--- config.mk ---
export PLATFORM = ihp-sg13g2
export DESIGN_NAME = dcache_axi_bridge
export DESIGN_NICKNAME = d
export VERILOG_FILES = /design/src/rtl/dcache_axi_bridge.sv
export SDC_FILE = /design/constraint.sdc
export NUM_CORES = 1
export LEC_CHECK = 0
export BUFFER_PORTS_ARGS = -buffer_cell sg13g2_buf_2
export CAP_MARGIN = 20
export CELL_PAD_IN_SITES_DETAIL_PLACEMENT = 0
export CELL_PAD_IN_SITES_GLOBAL_PLACEMENT = 2
export CORE_ASPECT_RATIO = 2
export CORE_MARGIN = 20
export CORE_UTILIZATION = 31
export DETAILED_ROUTE_END_ITERATION = 7
export GPL_TIMING_DRIVEN = 0
export PLACE_DENSITY = 0.88
export SKIP_LAST_GASP = 1
export SLEW_MARGIN = 20
export SYNTH_ARGS = -nofsm -noshare
export SYNTH_HDL_FRONTEND = slang
export SYNTH_SLANG_ARGS = --single-unit
--- constraint.sdc ---
create_clock -name clk -period 1.75 [get_ports clk]
set_clock_uncertainty 0.15 [all_clocks]
set_input_delay 0.35 -clock clk [delete_from_list [all_inputs] [get_ports clk]]
set_output_delay 0.35 -clock clk [all_outputs]
set_load 0.1 [all_outputs]
--- src/rtl/dcache_axi_bridge.sv ---
// dcache_axi_bridge: memory-side stage below the data-cache controller.
// It turns a held load-miss request into one INCR line-fill burst and a held store into
// one single-beat write-through. mem_ready pulses for one cycle when the transaction ends.
// Only one transaction is in flight at a time.
// Optional build macro DCACHE_BRIDGE_ERR_EN adds a sticky bus_err output. It is set on
// any nonzero rresp or bresp.
module dcache_axi_bridge #(
    parameter int unsigned ADDR_W     = 32,
    parameter int unsigned LINE_WORDS = 4,
    parameter logic [3:0]  AXI_ID     = 4'd0
) (
    input  logic                    clk,
    input  logic                    rst,
    input  logic                    mem_valid,
    input  logic                    mem_for_store,
    input  logic [ADDR_W-1:0]       mem_addr,
    input  logic [31:0]             mem_wdata,
    input  logic [3:0]              mem_wstrb,
    output logic                    mem_ready,
    output logic [32*LINE_WORDS-1:0] mem_rdata_line,
    output logic [3:0]              arid,
    output logic [ADDR_W-1:0]       araddr,
    output logic [7:0]              arlen,
    output logic [2:0]              arsize,
    output logic [1:0]              arburst,
    output logic                    arvalid,
    input  logic                    arready,
    input  logic [31:0]             rdata,
    input  logic [1:0]              rresp,
    input  logic                    rlast,
    input  logic                    rvalid,
    output logic                    rready,
    output logic [3:0]              awid,
    output logic [ADDR_W-1:0]       awaddr,
    output logic [7:0]              awlen,
    output logic [2:0]              awsize,
    output logic [1:0]              awburst,
    output logic                    awvalid,
    input  logic                    awready,
    output logic [31:0]             wdata,
    output logic [3:0]              wstrb,
    output logic                    wlast,
    output logic                    wvalid,
    input  logic                    wready,
    input  logic [1:0]              bresp,
    input  logic                    bvalid,
    output logic                    bready
`ifdef DCACHE_BRIDGE_ERR_EN
    ,
    output logic                    bus_err
`endif
);

    localparam int unsigned CNT_W = $clog2(LINE_WORDS);
    localparam int unsigned OFF_W = CNT_W + 2;
    localparam logic [ADDR_W-1:0] LINE_MASK = {ADDR_W{1'b1}} << OFF_W;
    localparam logic [ADDR_W-1:0] WORD_MASK = {ADDR_W{1'b1}} << 2;

    typedef enum logic [2:0] {StIdle, StAr, StR, StWr, StB, StDone} state_e;

    state_e                  state_q, state_d;
    logic                    aw_pend_q, aw_pend_d;
    logic                    w_pend_q, w_pend_d;
    logic [ADDR_W-1:0]       addr_q;
    logic [31:0]             wdata_q;
    logic [3:0]              wstrb_q;
    logic [CNT_W-1:0]        cnt_q;
    logic [32*LINE_WORDS-1:0] line_q;

    // State register plus the independent AW/W outstanding flags.
    always_ff @(posedge clk) begin
        if (rst) begin
            state_q   <= StIdle;
            aw_pend_q <= 1'b0;
            w_pend_q  <= 1'b0;
        end else begin
            state_q   <= state_d;
            aw_pend_q <= aw_pend_d;
            w_pend_q  <= w_pend_d;
        end
    end

    // Next-state logic; AW and W retire independently, B waits for both.
    always_comb begin
        state_d   = state_q;
        aw_pend_d = aw_pend_q;
        w_pend_d  = w_pend_q;
        case (state_q)
            StIdle: begin
                if (mem_valid) begin
                    if (mem_for_store) begin
                        state_d   = StWr;
                        aw_pend_d = 1'b1;
                        w_pend_d  = 1'b1;
                    end else begin
                        state_d = StAr;
                    end
                end
            end
            StAr:   if (arready) state_d = StR;
            StR:    if (rvalid && rlast) state_d = StDone;
            StWr: begin
                aw_pend_d = aw_pend_q & ~awready;
                w_pend_d  = w_pend_q & ~wready;
                if (!aw_pend_d && !w_pend_d) state_d = StB;
            end
            StB:    if (bvalid) state_d = StDone;
            StDone: state_d = StIdle;
            default: state_d = StIdle;
        endcase
    end

    // Request capture and refill-line assembly; the line holds until the next refill beat.
    always_ff @(posedge clk) begin
        if (rst) begin
            addr_q  <= '0;
            wdata_q <= '0;
            wstrb_q <= '0;
            cnt_q   <= '0;
            line_q  <= '0;
        end else begin
            if (state_q == StIdle && mem_valid) begin
                if (mem_for_store) begin
                    addr_q  <= mem_addr & WORD_MASK;
                    wdata_q <= mem_wdata;
                    wstrb_q <= mem_wstrb;
                end else begin
                    addr_q <= mem_addr & LINE_MASK;
                    cnt_q  <= '0;
                end
            end
            // Surplus beats wrap the counter and overwrite earlier words; rlast alone ends it.
            if (state_q == StR && rvalid) begin
                line_q[{cnt_q, 5'b0} +: 32] <= rdata;
                cnt_q                       <= cnt_q + CNT_W'(1);
            end
        end
    end

    assign mem_ready      = (state_q == StDone);
    assign mem_rdata_line = line_q;

    assign arid    = AXI_ID;
    assign araddr  = addr_q;
    assign arlen   = 8'(LINE_WORDS - 1);
    assign arsize  = 3'b010;
    assign arburst = 2'b01;
    assign arvalid = (state_q == StAr);
    assign rready  = (state_q == StR);

    assign awid    = AXI_ID;
    assign awaddr  = addr_q;
    assign awlen   = 8'd0;
    assign awsize  = 3'b010;
    assign awburst = 2'b01;
    assign awvalid = (state_q == StWr) && aw_pend_q;
    assign wdata   = wdata_q;
    assign wstrb   = wstrb_q;
    assign wlast   = 1'b1;
    assign wvalid  = (state_q == StWr) && w_pend_q;
    assign bready  = (state_q == StB);

`ifdef DCACHE_BRIDGE_ERR_EN
    logic bus_err_q;

    // Sticky error flag over every accepted read beat and write response.
    always_ff @(posedge clk) begin
        if (rst) begin
            bus_err_q <= 1'b0;
        end else if ((rvalid && rready && rresp != 2'b00) ||
                     (bvalid && bready && bresp != 2'b00)) begin
            bus_err_q <= 1'b1;
        end
    end

    assign bus_err = bus_err_q;
`else
    logic unused_resp;
    assign unused_resp = ^{rresp, bresp};
`endif

endmodule
==> key figures, run 1 <==
Synth
  • Synthesis-stage register bit count: about 200
  • Dominant synthesized flop cell: dfrbpq_1
  • Post-Syn Area: 16430 um2
  • Cell count after synthesis: between 900 and 1k
  • YS warnings: 1
  • Sequential area share after synthesis: about 60%
  • Netlist cell types: 30
  • Syn avg cell area: 16.53 um2

Power
  • Cell Pwr Density: ~560 nW/um2
  • Pleak: 1893 nW
  • VDD IR-drop max: ~13000 uV
  • Tot Pwr: approximately 13 mW

Worst setup path
  • Max stage delay on crit path: 0.22 ns
  • Critical path's top delay family: buffers and inverters
  • Worst Reg-to-Reg Cells: 12
  • Critical path required time: 1.25 ns
  • CP Launch Type: register
  • Buffer and inverter count on the worst path: 3
  • Setup Crit Path Kind: reg -> out
  • Worst path cell trace: buf_1, buf_4, and3_1, and2_1, buf_4
  • CP endpoint kind: output port
  • Worst reg2reg startpoint: state_q[2]
  • Worst path most repeated cell: buf_4
  • Reg2reg setup slack: around 0.13 ns
  • Critical path fanouts, max: 8
  • Worst path slowest cell: dfrbpq_1
  • Crit path DAT: around 1.2 ns
  • RR Endpoint: mem_rdata_line[43]

Place
  • Post-DP HPWL: 42690 um
  • Placed cell count: ~1.6k
  • RD Place Congestion: between 0.6 and 0.7
  • PortBufs: approximately 340

Timing
  • FMAX: roughly 0.6 GHz
  • Max-fanout violation count: 0
  • Final period util: between 90% and 100%
  • Final Hold Viols: 0
  • Setup violators final: 0
  • Max_slew headroom: 88.21%
  • TNS Setup: 0 ns
  • Post-layout minimum cycle time: 1.674 ns
  • Unrepaired setup endpoints after global routing: no
  • Fin. max-slew vios: 0
  • Measured slew at the worst slew-check pin: around 0.30 ns

Drt
  • First drt pass iteration count: 4
  • Via count: between 8k and 9k
  • Post-Route WL: roughly 51000 um
  • Via-to-Cell Ratio: ~5.0
  • Average routed wire per standard cell: 30.29 um
  • Metal3 Wirelength: 21790 um
  • DR WL Metal4: roughly 960 um
  • Top routing layer in use: Metal5
  • DRT iter0 DRCs: 320
  • Wire length on Metal2: roughly 28000 um
  • DRC viols: 0
  • Antenna viol nets, final: 0

GRT
  • Overall global routing resource usage: under 10%
  • Initial antenna violation count: 0
  • Vias in the first global route: approximately 8.7k
  • First-pass GRT wire length: between 70000 and 80000 um
  • Gr ovfl total: 0
  • Largest net degree at the start of global routing: 9

Floorplan
  • Die height: around 370 um
  • Area of the die: about 74000 um2
  • Initial Util: between 30% and 40%
  • Chip Width: just over 200 um
  • Core Area: approximately 52000 um2
  • Std cell rows: 85
  • I/O pins: between 300 and 400
  • Tapcell Cnt: 0

Min path
  • Hold Path End: wdata[0]
  • Hold Path Stages: 3
  • Hold Path Class: in -> reg
  • Hold Crit Start: mem_wdata[0]

Clock tree
  • Clock Pin Slew Worst Setup and Hold Paths: 0.03 ns
  • Worst-Skew Late Latency: roughly 0.25 ns
  • CTS H-Tree Depth: 2
  • Root Driver: buf_16
  • CTS buffer count: 31
  • Clock Sinks: about 200
  • Worst-case clock buffer depth: 3
  • CTS tree: done

Run status
  • Run status: complete, no violations

Layout
  • Area Growth Syn to Fin: 43.36%
  • Register area: a little under 10000 um2
  • Multi-input gate area: 5269 um2
  • Fillers: around 3.3k
  • Final non-filler cell total: ~1.7k
  • Share of cells above drive strength 1: approximately 27%
  • Final nets: approximately 1.8k
  • Diodes inserted: 0

Run
  • Max-Cap Viols: 0
[synth_stat cells (3+ instances only)]
| master | number | area share (%) |
|---|---|---|
| a21oi_1 | 201 | 11 |
| and2_1 | 6 | 0.33 |
| buf_1 | 112 | 4.9 |
| buf_2 | 15 | 0.83 |
| buf_4 | 3 | 0.26 |
| buf_8 | 12 | 1.7 |
| dfrbpq_1 | 201 | 60 |
| inv_1 | 8 | 0.26 |
| nand2_1 | 359 | 16 |
| nand2b_1 | 37 | 2.0 |
| nand3_1 | 4 | 0.22 |
| nor2_1 | 5 | 0.22 |
| nor3_1 | 3 | 0.17 |
| nor4_2 | 3 | 0.40 |
| o21ai_1 | 7 | 0.39 |
[cells by family after synthesis]
family / synth area share (%)
other: 0.08832
muxes: 0.1104
and+or+nand+nor: 20.29
AOI/OAI and AO/OA: 11.57
DFF: 59.91
buffers and inverters: 8.026
[worst min-delay path, stage by stage]
cell and delay (ns):
buf_2 0.06, nand2_1 0.03, a21oi_1 0.05
[power by group]
group | switching [mW] | internal, mW | total, mW
sequential | 0.0913 | 6.53 | 6.62
clock | 1.45 | 2.83 | 4.28
combinational | 1.84 | 0.535 | 2.38
total | 3.39 | 9.89 | 13.3
[timing repair]
item,in CTS,in global routing
setup endpoints to repair,140,127
hold endpoints to repair,0,0
pin swaps,4,3
hold buffers,0,0
gates resized for setup,32,28
setup buffers,9,2
[per-stage QoR]
step           util (%)  instance area, um2  hold slack [ns]  setup slack (ns)
2_1_floorplan         -               18180           0.1449            0.2023
3_3_place_gp      40.72               21220           0.1346           0.07267
3_5_place_dp      41.62               21700           0.1399           -0.5200
4_1_cts           44.98               23450          0.06954          0.003861
5_1_grt           45.20               23560          0.08060          0.002304
6_report          45.20               23560           0.1166           0.07641
[cell usage in the layout, fill, tap and decap left out, drive strengths merged, types with 6 or more instances in the layout]
cell    instances
dfrbpq        201
o21ai           7
inv             9
and2            6
nand2b         38
tielo          32
nand2         359
tiehi         208
a21oi         201
buf           587
[area by class of cell]
type | count | share of cell area (%)
Multi-Input combinational cell | 641 | 22.36
Buffer | 141 | 5.452
Sequential cell | 201 | 41.79
Tie cell | 240 | 7.393
Timing Repair Buffer | 412 | 16.24
Clock buffer | 34 | 6.546
Inverter | 8 | 0.1925
Clock inverter | 1 | 0.02310
[layer usage]
metal / track usage, % / vias up
Metal4: 0.02989 / 2
Metal3: 13.54 / 97
Metal2: 23.59 / 3825
Metal1: - / 4435
Metal5: 0 / -
[how the worst max path moves through the flow]
stage / startpoint / end / slack [ns] / cells past startpoint
after floorplan: state_q[0] / rready / 0.20 / 4
after global placement: rvalid / mem_rdata_line[16] / 0.07 / 7
after detailed placement: state_q[2] / mem_rdata_line[52] / -0.52 / 12
after CTS: state_q[2] / mem_rdata_line[72] / 0.004 / 11
after global routing: state_q[2] / mem_rdata_line[9] / 0.002 / 11
final: state_q[1] / awvalid / 0.08 / 5
[sequential cells by signal, summed over array words and instances, names as in the netlist]
signal          flops
araddr             30
aw_pend_q           1
cnt_q               2
mem_rdata_line    128
state_q             3
w_pend_q            1
wdata              32
wstrb               4
(Power assumes the default switching activity.)
==> run 2: changes to the inputs <==
--- a/config.mk
+++ b/config.mk
@@ -15,6 +15,7 @@
 export DETAILED_ROUTE_END_ITERATION = 7
 export GPL_TIMING_DRIVEN = 0
 export PLACE_DENSITY = 0.88
+export SETUP_SLACK_MARGIN = 0.5
 export SKIP_LAST_GASP = 1
 export SLEW_MARGIN = 20
 export SYNTH_ARGS = -nofsm -noshare
==> key figures, run 2 (synthesized netlist as in run 1, its figures left out) <==
Run status
  • Run status: complete, no violations

Worst setup path
  • Crit path DAT: ~1.5 ns
  • Launch point of the worst path: state_q[0]
  • Critical path required time: between 1.5 and 2 ns
  • Critical path fanouts, max: 8
  • Worst reg2reg startpoint: state_q[0]
  • Setup Crit Path Kind: reg -> reg
  • CP Launch Type: register
  • CP endpoint kind: register

Timing
  • Post-layout minimum cycle time: 1.529 ns
  • Final period util: about 87%
  • Fin. max-slew vios: 0
  • Max_slew headroom: 86.36%
  • Setup violators final: 0
  • Measured slew at the worst slew-check pin: ~0.34 ns
  • TNS Setup: 0 ns
  • Setup WS post-layout: ~0.22 ns
  • Final Hold Viols: 0
  • Max-fanout violation count: 0
  • Unrepaired setup endpoints after global routing: yes
  • Hold_ws: between 0.1 and 0.15 ns
  • FMAX: roughly 0.65 GHz

Clock tree
  • CTS tree: done
  • Worst-Skew Late Latency: around 0.25 ns
  • Root Driver: buf_16
  • CTS buffer count: 31
  • CTS H-Tree Depth: 2
  • Worst-case clock buffer depth: 3
  • Clock Pin Slew Worst Setup and Hold Paths: 0.03 ns
  • Clock Sinks: approximately 200

GRT
  • Overall global routing resource usage: 9.131%
  • Initial antenna violation count: 0
  • Largest net degree at the start of global routing: 9
  • First-pass GRT wire length: ~74000 um
  • Gr ovfl total: 0
  • Vias in the first global route: between 9k and 10k

Drt
  • First drt pass iteration count: 5
  • Via count: approximately 8.8k
  • Antenna viol nets, final: 0
  • Top routing layer in use: Metal4
  • Metal3 Wirelength: roughly 23000 um
  • DRT iter0 DRCs: 360
  • DRC viols: 0
  • Post-Route WL: between 50000 and 60000 um
  • Via-to-Cell Ratio: about 5
  • DR WL Metal4: 1000 um
  • Wire length on Metal2: 30060 um
  • Average routed wire per standard cell: 30.74 um

Layout
  • Final nets: around 1.9k
  • Share of cells above drive strength 1: between 50% and 60%
  • Util after Layout: about 57%
  • Most frequent cells in the layout: buf_2, nand2_2, tiehi
  • Area Growth Syn to Fin: 82.09%
  • Most common cell after layout, fill and taps aside: buf_2
  • Diodes inserted: 0
  • Largest register FFs: roughly 130
  • Design area: roughly 30000 um2
  • Final non-filler cell total: between 1.5k and 2k

Floorplan
  • I/O pins: ~380
  • Std cell rows: 85
  • Die height: around 370 um
  • Area of the die: roughly 74000 um2
  • Core Area: 52130 um2
  • Chip Width: 202.8 um
  • Initial Util: between 30% and 40%
  • Tapcell Cnt: 0

Place
  • Post-DP HPWL: roughly 41000 um
  • RD Place Congestion: ~0.6
  • Placement Cell Area: roughly 22000 um2
  • Placed cell count: between 1.5k and 2k
  • PortBufs: between 300 and 400
  • Dpl ws: -0.3350 ns

Power
  • Pleak: between 1500 and 2000 nW
  • Cell Pwr Density: 485.7 nW/um2
  • VDD IR-drop max: roughly 12000 uV
  • Tot Pwr: 14.53 mW

Run
  • Max-Cap Viols: 0

Min path
  • Hold Path Class: in -> reg
  • Hold Crit Start: mem_wdata[1]
==> run 2: cell count changes in the layout (fill, tap and decap cells not counted), sizes merged <==
cell  before  now
buf      587  661
==> run 2: worst max-delay path, cell delays in order, from the launching register on <==
cell	delay, ns
dfrbpq_1	0.18
buf_8	0.08
nand2b_2	0.11
buf_8	0.08
buf_1	0.07
nor4_2	0.17
buf_4	0.17
buf_16	0.09
buf_16	0.07
buf_16	0.07
nand2_2	0.04
a21oi_1	0.10
==> run 2: repair_timing <==
item / in CTS / in global routing
gates resized for setup: 452 / 373
pin swaps: 115 / 177
hold buffers: 0 / 0
setup buffers: 54 / 30
setup endpoints to repair: 237 / 248
==> run 2: path summary, 6_finish.rpt <==
kind	endpoint	slack, ns	cells after the start
worst max register to register	mem_rdata_line[44]	0.22	11
worst min register to register	mem_rdata_line[76]	0.14	2
worst max-delay path	mem_rdata_line[44]	0.22	11
worst min-delay path	wdata[1]	0.11	3
==> run 2: layout make-up <==
cell class | count | area (um2)
clock inverter | 1 | 5.443
clock buffer | 34 | 1542
inverter | 8 | 68.95
sequential | 201 | 9905
buffer | 142 | 2359
timing repair buffer | 485 | 7114
tie | 240 | 1742
fill | 2754 | 22200
multi-input combinational | 641 | 7190
==> run 2: layer usage <==
metal	track usage, %	up-vias
Metal2	23.69	4066
Metal4	0.09566	0
Metal3	13.86	101
Metal1	-	4593
Metal5	0	-
==> run 2: power breakdown <==
| part | internal (mW) | switching [mW] |
|---|---|---|
| Combinational | 1.43 | 2.15 |
| Sequential | 6.55 | 0.108 |
| Clock | 2.83 | 1.46 |
==> run 3: changes to the inputs <==
--- a/config.mk
+++ b/config.mk
@@ -11,10 +11,10 @@
 export CELL_PAD_IN_SITES_GLOBAL_PLACEMENT = 2
 export CORE_ASPECT_RATIO = 2
 export CORE_MARGIN = 20
-export CORE_UTILIZATION = 31
+export CORE_UTILIZATION = 33
 export DETAILED_ROUTE_END_ITERATION = 7
 export GPL_TIMING_DRIVEN = 0
-export PLACE_DENSITY = 0.88
+export PLACE_DENSITY = 0.82
 export SETUP_SLACK_MARGIN = 0.5
 export SKIP_LAST_GASP = 1
 export SLEW_MARGIN = 20
==> constraint.sdc (replaced) <==
create_clock -name clk -period 1.9 [get_ports clk]
set_clock_uncertainty 0.15 [all_clocks]
set_input_delay 0.38 -clock clk [delete_from_list [all_inputs] [get_ports clk]]
set_output_delay 0.38 -clock clk [all_outputs]
set_load 0.1 [all_outputs]
==> key figures, run 3 (synthesized netlist as in run 1, its figures left out) <==
Drt
  • Wire length on Metal2: between 20000 and 30000 um
  • DRC viols: 0
  • DRT iter0 DRCs: roughly 460
  • Antenna viol nets, final: 0
  • Via count: between 8k and 9k
  • Post-Route WL: about 52000 um
  • DR WL Metal4: around 1400 um
  • Metal3 Wirelength: about 23000 um
  • Via-to-Cell Ratio: between 4 and 5
  • Average routed wire per standard cell: between 30 and 40 um
  • First drt pass iteration count: 4

Timing
  • Measured slew at the worst slew-check pin: between 0.3 and 0.4 ns
  • Setup violators final: 0
  • Final Hold Viols: 0
  • Post-layout minimum cycle time: 1.538 ns
  • TNS Setup: 0 ns
  • FMAX: 0.6501 GHz
  • Setup WS post-layout: approximately 0.36 ns
  • Unrepaired setup endpoints after global routing: yes
  • Max-fanout violation count: 0
  • Fin. max-slew vios: 0
  • Max_slew headroom: 86.67%
  • Final period util: between 80 and 90%

Floorplan
  • Area of the die: 70340 um2
  • I/O pins: about 380
  • Chip Width: about 200 um
  • Core Area: about 49000 um2
  • Std cell rows: 82
  • Tapcell Cnt: 0
  • Initial Util: about a third
  • Die height: ~360 um

Clock tree
  • Root Driver: buf_16
  • CTS buffer count: 31
  • CTS H-Tree Depth: 2
  • Worst-Skew Late Latency: 0.25 ns
  • Worst-case clock buffer depth: 3
  • CTS tree: done
  • Clock Pin Slew Worst Setup and Hold Paths: approximately 0.03 ns
  • Clock Sinks: between 200 and 250

Layout
  • Most frequent cells in the layout: buf_2, nand2_1, tiehi
  • Area Growth Syn to Fin: 65.41%
  • Final nets: around 1.8k
  • Fillers: roughly 2.7k
  • Share of cells above drive strength 1: between 40% and 50%
  • Util after Layout: 55.71%
  • Final non-filler cell total: 1726
  • Diodes inserted: 0
  • Most common cell after layout, fill and taps aside: buf_2
  • Largest register FFs: approximately 130

Worst setup path
  • CP Launch Type: register
  • Crit path DAT: about 1 ns
  • Critical path required time: 1.37 ns
  • CP endpoint kind: output port
  • Setup Crit Path Kind: reg -> out
  • Critical path fanouts, max: 5

Place
  • Dpl ws: -0.3493 ns
  • RD Place Congestion: ~0.59
  • Post-DP HPWL: between 40000 and 50000 um
  • PortBufs: between 300 and 400
  • Placed cell count: 1633

GRT
  • Vias in the first global route: a little under 9k
  • Initial antenna violation count: 0
  • Overall global routing resource usage: about a tenth
  • First-pass GRT wire length: 71660 um
  • Gr ovfl total: 0
  • Largest net degree at the start of global routing: 9

Min path
  • Hold Path Class: reg -> reg

Run
  • Max-Cap Viols: 0

Power
  • VDD IR-drop max: approximately 15000 uV
  • Cell Pwr Density: between 400 and 500 nW/um2
  • Pleak: approximately 1600 nW

Run status
  • Run status: complete, no violations
## run 3: changes by cell type in the layout (fill, tap and decap cells not counted), moves of 31 or more
cell	delta
dfrbpq_1	+31
dfrbpq_2	-31
a21oi_2	-69
nand2_1	+128
nand2_2	-128
a21oi_1	+69
buf_16	-40
## run 3: through the flow
step | hold slack [ns] | instance area, um2 | power, mW
4_1_cts | 0.1145 | 24410 | 12.39
2_1_floorplan | 0.1449 | 18180 | 7.737
3_3_place_gp | 0.1347 | 21230 | 8.233
5_1_grt | 0.1074 | 27190 | 13.06
6_report | 0.1377 | 27190 | 12.72
3_5_place_dp | 0.1386 | 21700 | 8.314
## run 3: area by class of cell
type                            instances  area [um2]  share of cell area, %
Multi-Input combinational cell        641        6345                  23.34
Inverter                                8       47.17                 0.1735
Buffer                                142        1994                  7.335
Clock inverter                          1       5.443                0.02002
Sequential cell                       201        9849                  36.23
Tie cell                              240        1742                  6.407
Timing Repair Buffer                  459        5661                  20.82
Clock buffer                           34        1542                  5.673
## run 3: critical path: stages, from the launching register on
cell and delay [ns]:
dfrbpq_1 0.18, buf_8 0.08, buf_16 0.07, inv_2 0.05, and3_1 0.14, and2_1 0.12
buf_8 0.11
## run 3: final timing paths
check | start | endpoint | slack, ns | cells after the start
max | state_q[2] | awvalid | 0.36 | 6
min | mem_rdata_line[124] | mem_rdata_line[124] | 0.14 | 2
max reg2reg | state_q[2] | wdata[10] | 0.37 | 13
min reg2reg | mem_rdata_line[124] | mem_rdata_line[124] | 0.14 | 2
## run 3: repair_timing
item                       4_1_cts  5_1_grt
setup buffers                   26       32
hold buffers                     0        0
cloned                           0        0
setup endpoints to repair      201      192
pin swaps                       11      104
gates resized for setup        146      372
hold endpoints to repair         0        0
## run 3: where the power goes
group | internal [mW] | switching, mW
Clock | 2.60 | 1.34
Sequential | 6.02 | 0.0803
Combinational | 0.859 | 1.82
## run 3: metal layers
| layer | track usage (%) | part of all wire, % |
|---|---|---|
| Metal2 | 23.14 | 53 |
| Metal3 | 14.76 | 44 |
| Metal4 | 0.3434 | 2.8 |
| Metal5 | 0 | 0 |
